File: src/rtl/fetch_queue_pkg.sv
// Shared fetch-stage types: address/instruction widths and the {pc, instr} entry
// handed from fetch to decode.
package fetch_queue_pkg;

  localparam int unsigned AW = 16;
  localparam int unsigned IW = 16;

  typedef struct packed {
    logic [AW-1:0] pc;
    logic [IW-1:0] instr;
  } fetch_entry_t;

  localparam fetch_entry_t FetchEntryRst = '0;

endpackage

File: src/rtl/fetch_fifo_mem.sv
// DEPTH x WIDTH register array for the fetch queue: one write port, one
// asynchronous read port. Contents reset to zero so the head reads 0 after reset.
module fetch_fifo_mem
  import fetch_queue_pkg::*;
#(
  parameter int unsigned DEPTH = 4,
  parameter int unsigned WIDTH = AW + IW,
  localparam int unsigned PW = $clog2(DEPTH)
) (
  input  logic             clk,
  input  logic             reset,
  input  logic             wr_en,
  input  logic [PW-1:0]    wr_addr,
  input  logic [WIDTH-1:0] wr_data,
  input  logic [PW-1:0]    rd_addr,
  output logic [WIDTH-1:0] rd_data
);

  logic [WIDTH-1:0] mem_q [DEPTH];

  always_ff @(posedge clk or negedge reset) begin
    if (!reset) begin
      for (int i = 0; i < int'(DEPTH); i++) begin
        mem_q[i] <= WIDTH'(FetchEntryRst);
      end
    end else if (wr_en) begin
      mem_q[wr_addr] <= wr_data;
    end
  end

  assign rd_data = mem_q[rd_addr];

endmodule

File: src/rtl/fetch_queue.sv
// Instruction-fetch queue: issues one imem read per credit, captures the word one
// cycle later with its PC, and presents {pc, instr} to decode via valid/ready.
module fetch_queue
  import fetch_queue_pkg::*;
#(
  parameter int unsigned DEPTH = 4,
  parameter int unsigned AW    = fetch_queue_pkg::AW,
  parameter int unsigned IW    = fetch_queue_pkg::IW
) (
  input  logic                   clk,
  input  logic                   reset,
  input  logic [AW-1:0]          pc_in,
  output logic                   pc_en,
  output logic                   imem_rd_en,
  output logic [AW-1:0]          imem_addr,
  input  logic [IW-1:0]          imem_rdata,
  input  logic                   flush,
  output logic                   out_valid,
  input  logic                   out_ready,
  output logic [AW-1:0]          out_pc,
  output logic [IW-1:0]          out_instr,
  output logic [$clog2(DEPTH):0] count
);

  localparam int unsigned PW = $clog2(DEPTH);
  localparam int unsigned CW = PW + 1;

  if (DEPTH < 2 || (DEPTH & (DEPTH - 1)) != 0) begin : g_depth_check
    $error("fetch_queue: DEPTH must be a power of two, at least 2");
  end

  logic [PW-1:0]    rd_ptr_q, rd_ptr_d;
  logic [PW-1:0]    wr_ptr_q, wr_ptr_d;
  logic [CW-1:0]    count_q, count_d;
  logic             inflight_q;
  logic             squash_q, squash_d;
  logic [AW-1:0]    issued_pc_q;
  logic             credit;
  logic             push;
  logic             pop;
  logic [AW+IW-1:0] rd_data;

  // Conservative credit: the in-flight return must always find a free slot, and a
  // same-cycle pop is not counted so the issue path never depends on out_ready.
  assign credit     = (32'(count_q) + 32'(inflight_q)) < DEPTH;
  assign imem_rd_en = reset & ~flush & credit;
  assign pc_en      = imem_rd_en;
  assign imem_addr  = pc_in;

  assign out_valid  = (count_q != '0);
  assign pop        = out_valid & out_ready & ~flush;
  assign push       = inflight_q & ~squash_q & ~flush;

  always_comb begin
    rd_ptr_d = rd_ptr_q;
    wr_ptr_d = wr_ptr_q;
    count_d  = count_q;
    squash_d = squash_q;
    if (flush) begin
      rd_ptr_d = '0;
      wr_ptr_d = '0;
      count_d  = '0;
      squash_d = 1'b1;
    end else begin
      rd_ptr_d = rd_ptr_q + PW'(pop);
      wr_ptr_d = wr_ptr_q + PW'(push);
      count_d  = count_q + CW'(push) - CW'(pop);
      // A fresh issue after a redirect belongs to the new stream.
      if (imem_rd_en) begin
        squash_d = 1'b0;
      end
    end
  end

  always_ff @(posedge clk or negedge reset) begin
    if (!reset) begin
      rd_ptr_q    <= '0;
      wr_ptr_q    <= '0;
      count_q     <= '0;
      inflight_q  <= 1'b0;
      squash_q    <= 1'b0;
      issued_pc_q <= '0;
    end else begin
      rd_ptr_q    <= rd_ptr_d;
      wr_ptr_q    <= wr_ptr_d;
      count_q     <= count_d;
      inflight_q  <= imem_rd_en;
      squash_q    <= squash_d;
      issued_pc_q <= pc_in;
    end
  end

  fetch_fifo_mem #(
    .DEPTH(DEPTH),
    .WIDTH(AW + IW)
  ) u_mem (
    .clk    (clk),
    .reset  (reset),
    .wr_en  (push),
    .wr_addr(wr_ptr_q),
    .wr_data({issued_pc_q, imem_rdata}),
    .rd_addr(rd_ptr_q),
    .rd_data(rd_data)
  );

  assign out_pc    = rd_data[AW+IW-1:IW];
  assign out_instr = rd_data[IW-1:0];
  assign count     = count_q;

  a_no_overflow: assert property (@(posedge clk) disable iff (!reset)
    !(push && !pop && count_q == CW'(DEPTH)));

  a_full_no_issue: assert property (@(posedge clk) disable iff (!reset)
    (count_q == CW'(DEPTH)) |-> !imem_rd_en);

endmodule

File: config.mk
export PLATFORM = ihp-sg13g2
export DESIGN_NAME = fetch_queue
export DESIGN_NICKNAME = d
export VERILOG_FILES = /design/src/rtl/fetch_queue_pkg.sv /design/src/rtl/fetch_fifo_mem.sv /design/src/rtl/fetch_queue.sv
export SDC_FILE = /design/constraint.sdc
export NUM_CORES = 1
export LEC_CHECK = 0
export BUFFER_PORTS_ARGS = -buffer_cell sg13g2_buf_2
export CAP_MARGIN = 20
export CORE_UTILIZATION = 45
export CTS_CLUSTER_DIAMETER = 80
export DETAILED_ROUTE_END_ITERATION = 8
export GPL_TIMING_DRIVEN = 0
export PLACE_DENSITY_LB_ADDON = 0.12
export SLEW_MARGIN = 20
export SYNTH_ARGS = -nofsm -noshare
export SYNTH_HDL_FRONTEND = slang
export SYNTH_HIERARCHICAL = 1
export SYNTH_SLANG_ARGS = --single-unit
File: constraint.sdc
create_clock -name clk -period 1.3 [get_ports clk]
set_input_delay 0.26 -clock clk [delete_from_list [all_inputs] [get_ports clk]]
set_output_delay 0.26 -clock clk [all_outputs]
set_load 0.02 [all_outputs]
# After elaboration in Yosys (flattened, before gate mapping)
# Cells that the tools add are included.
# word_totals
regBits,153
in_bits,36
output_inout_bits,54
# classes
addsub,5
magnitude_cmp,4
mux,11
bitwise,10
reduce_logical,3
# ops
cell,n
$bwmux 128,1
$mux 32,3
$bmux 32 s2,1
$demux 32 s2,1
$and 1x1->1,6
$ge 3x3->1 const B,2
$not 2->3,2
$add 2x1->2,2
$add 3x1->4,1
$lt 4x3->1 const B,1
$mux 2,2
$add 3x1->3,1
$lt 3x1->1 const B,1
$mux 3,1
$reduce_bool 3->1,1
$sub 3x1->3,1
$mux 1,2
$not 1->1,2
$reduce_bool 2->1,1
$logic_and 1x1->1,1

# Logic depth before layout (Yosys ltp)
# Gate-level depths: netlist of the first run.
# logic_depth
ltp_word,6
depth_mapped,6
ltp_nobuf,5

# By module
# The synthesis of the first run kept the hierarchy.
# by_module_without_submodules
mod,n_inst,cells_each,area_per_inst_um2
fetch_fifo_mem,1,316,10189.7
fetch_queue,1,83,1747.2

# Worst setup path after synthesis of the first run
# Ideal clock, no wire load.
# synth_timing
path_type,register to register
startpoint,register inflight_q
endpoint,register u_mem/mem_q[112] (netlist name)
setup_time_ns,0.122
t_arrival_ns,1.168
required_ns,1.178
slack_ns,0.010
path_stages_with_launch,7
n_path_buf,1
path_cell_list,dfrbpq_1 > nor2b_2 > nor2b_1 > inv_4 > nor3_2 > buf_8 > mux2_1
# synth_via
elab_chain_cells,2
# synth_lines
item,line_no,rtl
"start, declared",fetch_queue.sv:35,logic inflight_q;
"start signal, assigned",fetch_queue.sv:87,inflight_q <= imem_rd_en;
$and 1x1->1 (2 in series),fetch_queue.sv:52,assign push = inflight_q & ~squash_q & ~flush;
net push,fetch_queue.sv:39,logic push;
"end signal, assigned by index",fetch_fifo_mem.sv:24,mem_q[i] <= WIDTH'(FetchEntryRst);
"end signal, assigned by index",fetch_fifo_mem.sv:27,mem_q[wr_addr] <= wr_data;
"end, declared",fetch_fifo_mem.sv:19,logic [WIDTH-1:0] mem_q [DEPTH];
# The timed path passes the listed nets, and every way through them passes these cells.
# A chain may end at the register's enable or synchronous reset.

# Final worst setup path of the first run
# layout_timing
startpoint,register rd_ptr_q[0]
endpoint,output port out_instr[0]
# layout_via
elab_chain_cells,4
# layout_lines
item,line_no,rtl
"start, declared",fetch_queue.sv:32,"logic [PW-1:0] rd_ptr_q, rd_ptr_d;"
"start signal, assigned",fetch_queue.sv:84,rd_ptr_q <= rd_ptr_d;
$not 2->3 (implied by the code),fetch_fifo_mem.sv:31,assign rd_data = mem_q[rd_addr];
$bmux 32 s2,fetch_fifo_mem.sv:31,
$mux 32 (implied by the code) (2 in series),fetch_fifo_mem.sv:31,
"end, declared",fetch_queue.sv:21,"output logic [IW-1:0] out_instr,"
# No other way between the ends. The select of a mux whose other input is x is not followed.

==> qor.csv, run 1 <==
metric,value,unit
status,finished with violations,
violations,"max-fanout violations, negative setup slack",
final_cell_area,16300,µm²
rsz0062_at_grt,true,
start_util,46.3,%
synth_top_area_share,62.8,%
final_net_count,675,
grt_usage,7.77,%
drc,0,
vias,4022,
holdPathEnd,u_mem/mem_q[6],
fp.dieArea,39200,µm²
hpwl,15200,µm
worstPathArrival,1.17,ns
insertedDiodeCount,0,
drt_iter0_markers,149,
yosysUniqueCellTypes,28,
crit_type,register to output port,
areaGrowthSynthToFinish,36.2,%
grt_max_degree,17,
slew_headroom,90.3,%
clockBufferDepth,3,
postSynthAreaPerCell,29.9,µm²
postSynthCellCount,399,
power,13.8,mW
finalHoldViolCount,0,
fanout_violations,1,
timing.rr.end,inflight_q,
taps,0,
critPathBufInv,4,
vdd_ir_drop_max,11.1,mV
wl_per_cell,34.0,µm
fp.coreArea,25800,µm²
yosysWarnings,4,
metal3_length,9500,µm
yosys.area.top_type,dfrbpq_1,
wl_metal4,260,µm
gp_congestion,0.506,
final_max_slew_viol_count,0,
reg2reg_depth,14,
htreeDepth,5,
setup_violations,35,
placed_cell_area,13100,µm²
drtAntennaViolNets,0,
crit_path_start_kind,register,
maxCapViolations,0,
period_minus_slack,1.43,ns
p_leak,768,nW
drt_wl_total,21900,µm
path_cells,buf_8 > buf_16 > buf_16 > mux4_1 > buf_8,
cts_tree,done,
viasPerCell,6.25,
critPathSlowestCell,mux4_1,
hold_ws,0.109,ns
power_density,851,nW/µm²
hold_depth,2,
chipWidth,198,µm
crit_fanout,8,
io_pins,90,
grt_pass1_vias,4585,
fmax,699,MHz
rows,42,
overflow,0,
post-route-period-util,110,%
required,1.04,ns
end_kind,output port,
critPathMaxStageDelay,0.26,ns
numPortBuffers,89,
netlist_area,11900,µm²
wl_metal2,12200,µm
synth_area_leaders,"dfrbpq_1 63%, mux2_1 19%, mux4_1 10%",
worst_pin_slew,0.244,ns
die_h,198,µm
min_from,imem_rdata[6],
cts_buffers,49,
antenna_found_initial,0,
cts.sinks,153,
grt_pass1_wl,33900,µm
reg2reg_from,count[0],
setup_slack,-0.131,ns
clkTransAtPathRegs,0.02,ns
cts-root-buf,buf_8,
synth_nets,435,
drive_gt1_share,33.7,%
path_delay_family,buffers and inverters,
rrSetupSlack,-0.01,ns
yosysSeqAreaShare,62.8,%
clock_latency,0.37,ns
hold_path_class,input pin to register,
fin_worst_skew,0.00414,ns
synth.ff_latch_count,153,
drt_pass1_iterations,4,
==> repair_timing <==
action                     CTS  global route
resized for setup           98            25
pin swaps                    6             4
hold endpoints to repair    16             0
setup endpoints to repair  158           144
setup buffers               30            14
hold buffers                16             0
==> cell usage in the layout, fill, tap and decap left out <==
cell	count
nand3b_1	1
nand2_1	3
dfrbpq_1	148
and2_2	1
mux2_1	124
nor2b_1	2
dfrbpq_2	5
inv_4	2
buf_4	8
nand2b_1	2
nor2_2	1
mux4_1	32
dlygate4sd3_1	16
nor2_1	7
and2_1	1
nor2b_2	2
nand3_1	3
a22oi_1	1
mux2_2	4
buf_8	56
nand2_2	1
buf_16	36
or2_1	1
or3_1	1
xor2_1	3
buf_2	99
xnor2_1	3
a21o_1	1
nor3_2	2
o21ai_1	3
inv_1	8
a21oi_1	3
buf_1	63
a221oi_1	1
==> synthesized netlist by cell type (all sizes together) <==
cell / n
nand3: 3
nand2b: 2
a221oi: 1
dfrbpq: 153
nor3: 2
mux2: 128
and2: 2
inv: 3
a22oi: 1
nor2b: 4
mux4: 32
buf: 40
o21ai: 3
nand3b: 1
a21o: 1
a21oi: 3
or2: 1
nand2: 4
xnor2: 3
nor2: 8
xor2: 3
or3: 1
==> per-stage QoR <==
stage | setup WS (ns) | std cells | setup TNS [ns] | util, %
after floorplan | 0.0103 | 399 | 0 | -
after global placement | -1.43 | 488 | -179.77 | 49.5
final | -0.131 | 644 | -3.07 | 63.1
after CTS | -0.164 | 633 | -4.31 | 61.5
after detailed placement | -0.609 | 534 | -56.79 | 50.8
after global routing | -0.193 | 644 | -6.13 | 63.1
==> sequential cells by signal (all words and copies together), names as in the netlist <==
signal / cells
count: 3
inflight_q: 1
issued_pc_q: 16
rd_ptr_q: 2
squash_q: 1
u_mem/mem_q: 128
wr_ptr_q: 2
==> report_power, final <==
group,internal (mW),switching [mW],total (mW)
Sequential,6.91,0.142,7.05
Clock,3.66,1.59,5.25
Combinational,0.921,0.612,1.53
==> metal layers <==
metal / share of wire [%] / global-route usage [%] / up-vias
Metal5: 0 / 0 / -
Metal1: - / - / 2102
Metal4: 1.2 / 0.181 / 0
Metal3: 43 / 12.0 / 30
Metal2: 55 / 19.7 / 1890
==> worst max path at each step <==
stage / start / end / slack [ns] / cells after the start
after CTS: rd_ptr_q[0] / out_pc[8] / -0.16 / 5
after detailed placement: inflight_q / u_mem/mem_q[114] / -0.61 / 8
final: rd_ptr_q[0] / out_instr[0] / -0.13 / 5
after floorplan: inflight_q / u_mem/mem_q[112] / 0.01 / 6
after global placement: reset / pc_en / -1.43 / 5
after global routing: rd_ptr_q[0] / out_instr[0] / -0.19 / 5
==> cell families after synthesis <==
family                 share of synthesized area (%)
multiplexers                                    29.7
flip-flops                                      62.8
buffers and inverters                           3.82
AND/OR/NAND/NOR                                 2.16
AO/OA/AOI/OAI                                  0.775
XOR/XNOR                                       0.730
==> cell type report <==
type	instances	area, µm²
Inverter	3	27.2
Clock inverter	7	38.1
Clock buffer	49	1500
Sequential cell	153	7500
Timing Repair Buffer	191	2560
Multi-Input combinational cell	203	4000
Fill cell	1118	9500
Buffer	38	622
(Power assumes the default switching activity.)
==> inputs of run 2 (changes only) <==
--- a/config.mk
+++ b/config.mk
@@ -7,10 +7,9 @@
 export LEC_CHECK = 0
 export BUFFER_PORTS_ARGS = -buffer_cell sg13g2_buf_2
 export CAP_MARGIN = 20
-export CORE_UTILIZATION = 45
+export CORE_UTILIZATION = 51
 export CTS_CLUSTER_DIAMETER = 80
 export DETAILED_ROUTE_END_ITERATION = 8
-export GPL_TIMING_DRIVEN = 0
 export PLACE_DENSITY_LB_ADDON = 0.12
 export SLEW_MARGIN = 20
 export SYNTH_ARGS = -nofsm -noshare
==> qor.csv, run 2 (synthesized netlist as in run 1, its figures left out) <==
metric,value,unit,change
status,finished with violations,,
violations,"max-fanout violations, negative setup slack",,
finalSetupTns,-2.19,ns,+0.884 ns
antenna_found_initial,0,,unchanged
taps,0,,unchanged
final_max_slew_viol_count,0,,unchanged
clockBufferDepth,3,,unchanged
drt_iter0_markers,170,,+14%
grt_usage,7.61,%,-0.16 points
critPathSlowestCell,mux4_1,,
fin_worst_skew,0.00420,ns,+0.0000602 ns
crit_type,register to output port,,
crit_path_start_kind,register,,
crit_fanout,8,,unchanged
maxCapViolations,0,,unchanged
grt_max_degree,17,,unchanged
rrSetupSlack,0.09,ns,+0.10 ns
fillCellCount,990,,-11%
wl_per_cell,32.6,µm,-4.3%
p_leak,637,nW,-17%
metal3_length,8780,µm,-7.5%
drive_gt1_share,30.2,%,-3.4 points
required,1.04,ns,about the same
numPortBuffers,89,,unchanged
cts_buffers,49,,unchanged
fanout_violations,1,,unchanged
crit_path_frequent_cell,buf_16,,
drt_wl_total,19700,µm,-10%
end_kind,output port,,
setup_violations,34,,-2.9%
drtAntennaViolNets,0,,unchanged
cts.sinks,153,,unchanged
hpwl,14100,µm,-7.3%
worst_pin_slew,0.222,ns,-0.0219 ns
hold_depth,2,,unchanged
chipWidth,188,µm,-5.0%
drt_pass1_iterations,4,,unchanged
finalHoldViolCount,0,,unchanged
grt_pass1_vias,4424,,-3.5%
worstPathArrival,1.14,ns,-0.03 ns
critPathMaxStageDelay,0.25,ns,about the same
final_cell_mix,"149 x dfrbpq_1, 124 x mux2_1, 95 x buf_2",,
clkTransAtPathRegs,0.03,ns,about the same
largest_reg_flops,128,,unchanged
fp.coreArea,23100,µm²,-10%
slew_headroom,91.2,%,+0.87 points
hold_path_class,input pin to register,,
vdd_ir_drop_max,10.3,mV,-7.8%
final_util,65.6,%,+2.4 points
io_pins,90,,unchanged
reg2reg_from,inflight_q,,
final_common_cell,dfrbpq_1,,
power_density,904,nW/µm²,+6.3%
setup_slack,-0.102,ns,+0.0287 ns
gp_congestion,0.512,,+1.2%
clock_latency,0.37,ns,about the same
rsz0062_at_grt,true,,
top_register,u_mem/mem_q,,
overflow,0,,unchanged
final_net_count,636,,-5.8%
holdPathEnd,count[2],,
start_util,51.7,%,+5.4 points
die_h,188,µm,-5.0%
post-route-period-util,108,%,-2.2 points
areaGrowthSynthToFinish,26.7,%,
period_minus_slack,1.40,ns,-0.0287 ns
min_from,flush,,
drc,0,,unchanged
fp.dieArea,35300,µm²,-9.7%
reg2reg_depth,7,,-7
fmax,713,MHz,+2.0%
vias,3866,,-3.9%
cts-root-buf,buf_8,,
timing.rr.end,u_mem/mem_q[101],,
path_cells,buf_16 > buf_16 > mux4_1 > buf_2,,
htreeDepth,5,,unchanged
wl_metal4,58,µm,-78%
insertedDiodeCount,0,,unchanged
viasPerCell,6.39,,+2.3%
rows,40,,-4.8%
cts_tree,done,,
wl_metal2,10900,µm,-11%
grt_pass1_wl,31200,µm,-8.2%
## run 2: final cells by class
| class | instances | area, µm² | area share (%) |
|---|---|---|---|
| timing repair buffer | 190 | 2060 | 13.6 |
| sequential | 153 | 7500 | 49.6 |
| inverter | 3 | 27.2 | 0.180 |
| clock buffer | 49 | 1500 | 9.94 |
| multi-input combinational | 203 | 4000 | 26.4 |
| clock inverter | 7 | 38.1 | 0.252 |
## run 2: worst max path at each step
stage,from,end,cells after the start
floorplan,inflight_q,u_mem/mem_q[112],6
global placement,flush,u_mem/mem_q[46],7
CTS,rd_ptr_q[0],out_pc[3],4
global route,rd_ptr_q[0],out_pc[3],4
finish,rd_ptr_q[0],out_pc[15],4
detailed placement,flush,u_mem/mem_q[47],7
## run 2: routing by layer
layer	share of wire (%)	track usage, %	up-vias
Metal1	-	-	2014
Metal2	55	18.8	1839
Metal3	45	12.3	13
Metal4	0.29	0	0
Metal5	0	0	-
## run 2: worst max-delay path, delay by kind of cell (launching register included)
kind,cells,cell delay (ns)
DFF,1,0.22
buffers and inverters,3,0.31
muxes,1,0.25
## run 2: report_power, final
part / total (mW) / internal (mW) / switching (mW)
combinational: 1.38 / 0.799 / 0.582
sequential: 7.06 / 6.91 / 0.151
clock: 5.24 / 3.66 / 1.58
## run 2: through the flow
step           hold WS [ns]  instances  setup WS (ns)  instance area [µm²]  power (mW)
2_1_floorplan         0.292        399         0.0103                11900        7.87
3_3_place_gp          0.308        522         0.0474                13100        8.38
3_5_place_dp          0.309        522         0.0417                13100        8.41
4_1_cts              0.0269        600         -0.119                15100        13.7
5_1_grt              0.0382        605         -0.163                15100        14.1
6_report             0.0485        605         -0.102                15100        13.7
## run 2: what timing repair did
item,CTS,global route
hold buffers,16,0
endpoints found under the hold margin,16,0
pin swaps,3,2
resized for setup,19,1
setup buffers,6,5
setup endpoints to repair,34,88
==> inputs of run 3 (changes only) <==
--- a/config.mk
+++ b/config.mk
@@ -5,9 +5,10 @@
 export SDC_FILE = /design/constraint.sdc
 export NUM_CORES = 1
 export LEC_CHECK = 0
+export ABC_AREA = 1
 export BUFFER_PORTS_ARGS = -buffer_cell sg13g2_buf_2
 export CAP_MARGIN = 20
-export CORE_UTILIZATION = 51
+export CORE_UTILIZATION = 53
 export CTS_CLUSTER_DIAMETER = 80
 export DETAILED_ROUTE_END_ITERATION = 8
 export PLACE_DENSITY_LB_ADDON = 0.12
==> qor.csv, run 3 <==
metric,value,unit,change
clock_latency,0.37,ns,about the same
clockBufferDepth,3,,unchanged
synth_common_cells,"395 x nand2_1, 153 x dfrbpq_1, 125 x nand2_2, 70 x nand3_1, 65 x nor2b_1",,
p_leak,681,nW,+6.8%
violations,"max-fanout violations, negative setup slack",,
synth_ff_type,dfrbpq_1,,
synth_top_area_share,51.1,%,-12 points
start_util,54.4,%,+2.7 points
vdd_ir_drop_max,33.8,mV,+230%
synth_nets,986,,+130%
htreeDepth,5,,unchanged
fp.dieArea,40500,µm²,+15%
final_common_cell,nand2_1,,
drc,0,,unchanged
grt_pass1_vias,6855,,+55%
antenna_found_initial,0,,unchanged
period_minus_slack,1.38,ns,-0.0177 ns
synth_area_leaders,"dfrbpq_1 51%, nand2_1 20%, nand2_2 9.3%",,
wl_per_cell,24.1,µm,-26%
crit_fanout,8,,unchanged
fin_worst_skew,0.00370,ns,-0.000504 ns
die_h,201,µm,+7.1%
drtAntennaViolNets,0,,unchanged
drt_pass1_iterations,4,,unchanged
power_density,942,nW/µm²,+4.1%
finalHoldViolCount,0,,unchanged
use_metal4,0,%,unchanged
final_net_count,1203,,+89%
drt_wl_total,28300,µm,+43%
critPathSlowestCell,dfrbpq_2,,
insertedDiodeCount,0,,unchanged
synth.ff_latch_count,153,,unchanged
synth.most_common_cell,nand2_1,,
yosysWarnings,4,,unchanged
gp_congestion,0.530,,+3.4%
path_cells,inv_8 > buf_8 > buf_8 > nand2_1 > nor2b_2 > nor2_1 > buf_2,,
postSynthCellCount,950,,+140%
io_pins,90,,unchanged
required,1.04,ns,about the same
grt_max_degree,17,,unchanged
cts_buffers,49,,unchanged
fillCellCount,1268,,+28%
yosysUniqueCellTypes,28,,unchanged
overflow,0,,unchanged
numPortBuffers,89,,unchanged
final_max_slew_viol_count,0,,unchanged
worstPathArrival,1.12,ns,-0.02 ns
critPathMaxStageDelay,0.23,ns,-0.02 ns
netlist_area,14700,µm²,+23%
fanout_violations,1,,unchanged
fp.coreArea,26900,µm²,+17%
slew_headroom,89.8,%,-1.3 points
multi_input_area,6240,µm²,+56%
rrSetupSlack,0.16,ns,+0.07 ns
fmax,722,MHz,+1.3%
grt_pass1_wl,44700,µm,+43%
drive_gt1_share,37.4,%,+7.1 points
setup_violations,32,,-5.9%
largest_reg_flops,128,,unchanged
seq_area,7500,µm²,about the same
vias,6546,,+69%
grt.busiest_layer,Metal2,,
hpwl,20800,µm,+48%
cts-root-buf,buf_8,,
crit_type,register to output port,,
final_cell_mix,"361 x nand2_1, 159 x nand2_2, 150 x dfrbpq_1",,
preCtsSetupSlack,0.0446,ns,+0.00296 ns
yosysSeqAreaShare,51.1,%,-12 points
maxCapViolations,0,,unchanged
use_metal2,23.4,%,+4.6 points
status,finished with violations,,
post-route-period-util,106,%,-1.4 points
reg2reg_depth,8,,+1
rsz0062_at_grt,true,,
end_kind,output port,,
chipWidth,201,µm,+7.1%
hold_path_class,input pin to register,,
cts.sinks,153,,unchanged
hold_ws,0.0777,ns,+0.0292 ns
grt_usage,9.61,%,+2.0 points
top_register,u_mem/mem_q,,
rows,43,,+7.5%
viasPerCell,5.59,,-13%
hold_depth,2,,unchanged
clkTransAtPathRegs,0.02,ns,about the same
yosys.area.top_type,dfrbpq_1,,
taps,0,,unchanged
crit_path_frequent_cell,buf_8,,
grt_use_metal3,15.8,%,+3.4 points
postSynthAreaPerCell,15.4,µm²,-48%
setup_slack,-0.0844,ns,+0.0177 ns
cts_tree,done,,
crit_path_start_kind,register,,
drt_iter0_markers,286,,+68%
worst_pin_slew,0.255,ns,+0.0335 ns
areaGrowthSynthToFinish,26.3,%,
==> run 3: report_power, final <==
| part | switching [mW] | internal [mW] |
|---|---|---|
| sequential | 0.292 | 7.17 |
| clock | 1.61 | 3.66 |
| combinational | 2.24 | 2.46 |
| total | 4.14 | 13.3 |
==> run 3: path summary, 6_finish.rpt <==
check	end	start
worst max-delay path	out_instr[10]	rd_ptr_q[0]
worst min-delay path	count[0]	flush
worst max register to register	u_mem/mem_q[124]	inflight_q
worst min register to register	u_mem/mem_q[118]	u_mem/mem_q[118]
max in group asynchronous	u_mem/mem_q[122]	reset
min in group asynchronous	u_mem/mem_q[107]	reset
==> run 3: critical path: cells and delay by family (launching register included) <==
family / cells / cell delay, ns
buf+inv: 4 / 0.33
flops: 1 / 0.23
simple gates: 3 / 0.21
==> run 3: metal layers <==
| layer | part of all wire [%] | wire length [µm] |
|---|---|---|
| Metal4 | 1.8 | 519 |
| Metal3 | 45 | 12700 |
| Metal2 | 53 | 15000 |
| Metal5 | 0 | 0 |
==> run 3: layout make-up <==
type,instances,area share [%]
inverter,9,0.520
sequential,153,40.5
multi-input combinational,715,33.7
clock buffer,49,8.13
clock inverter,7,0.206
timing repair buffer,239,16.9
==> run 3: logic make-up after synthesis <==
| group | Yosys count | share of synthesized area [%] |
|---|---|---|
| AND/OR/NAND/NOR | 703 | 39.9 |
| flip-flops | 153 | 51.1 |
| XOR/XNOR | 2 | 0.198 |
| buffers and inverters | 82 | 8.06 |
| AO/OA/AOI/OAI | 10 | 0.681 |
==> run 3: per-stage QoR <==
step | setup TNS [ns] | area [µm²] | utilization [%] | cells | total power [mW]
2_1_floorplan | 0 | 14700 | - | 950 | 9.65
3_3_place_gp | 0 | 15700 | 58.3 | 1095 | 10.9
3_5_place_dp | 0 | 15700 | 58.4 | 1097 | 10.9
4_1_cts | -3.04 | 18000 | 66.9 | 1171 | 16.8
5_1_grt | -4.73 | 18500 | 68.8 | 1172 | 18.2
6_report | -2.00 | 18500 | 68.8 | 1172 | 17.4
==> run 3: what timing repair did <==
item / in CTS / in global routing
hold buffers: 16 / 0
setup buffers: 2 / 1
pin swaps: 8 / 13
hold endpoints to repair: 16 / 0
resized for setup: 84 / 79
endpoints found under the setup margin: 32 / 35
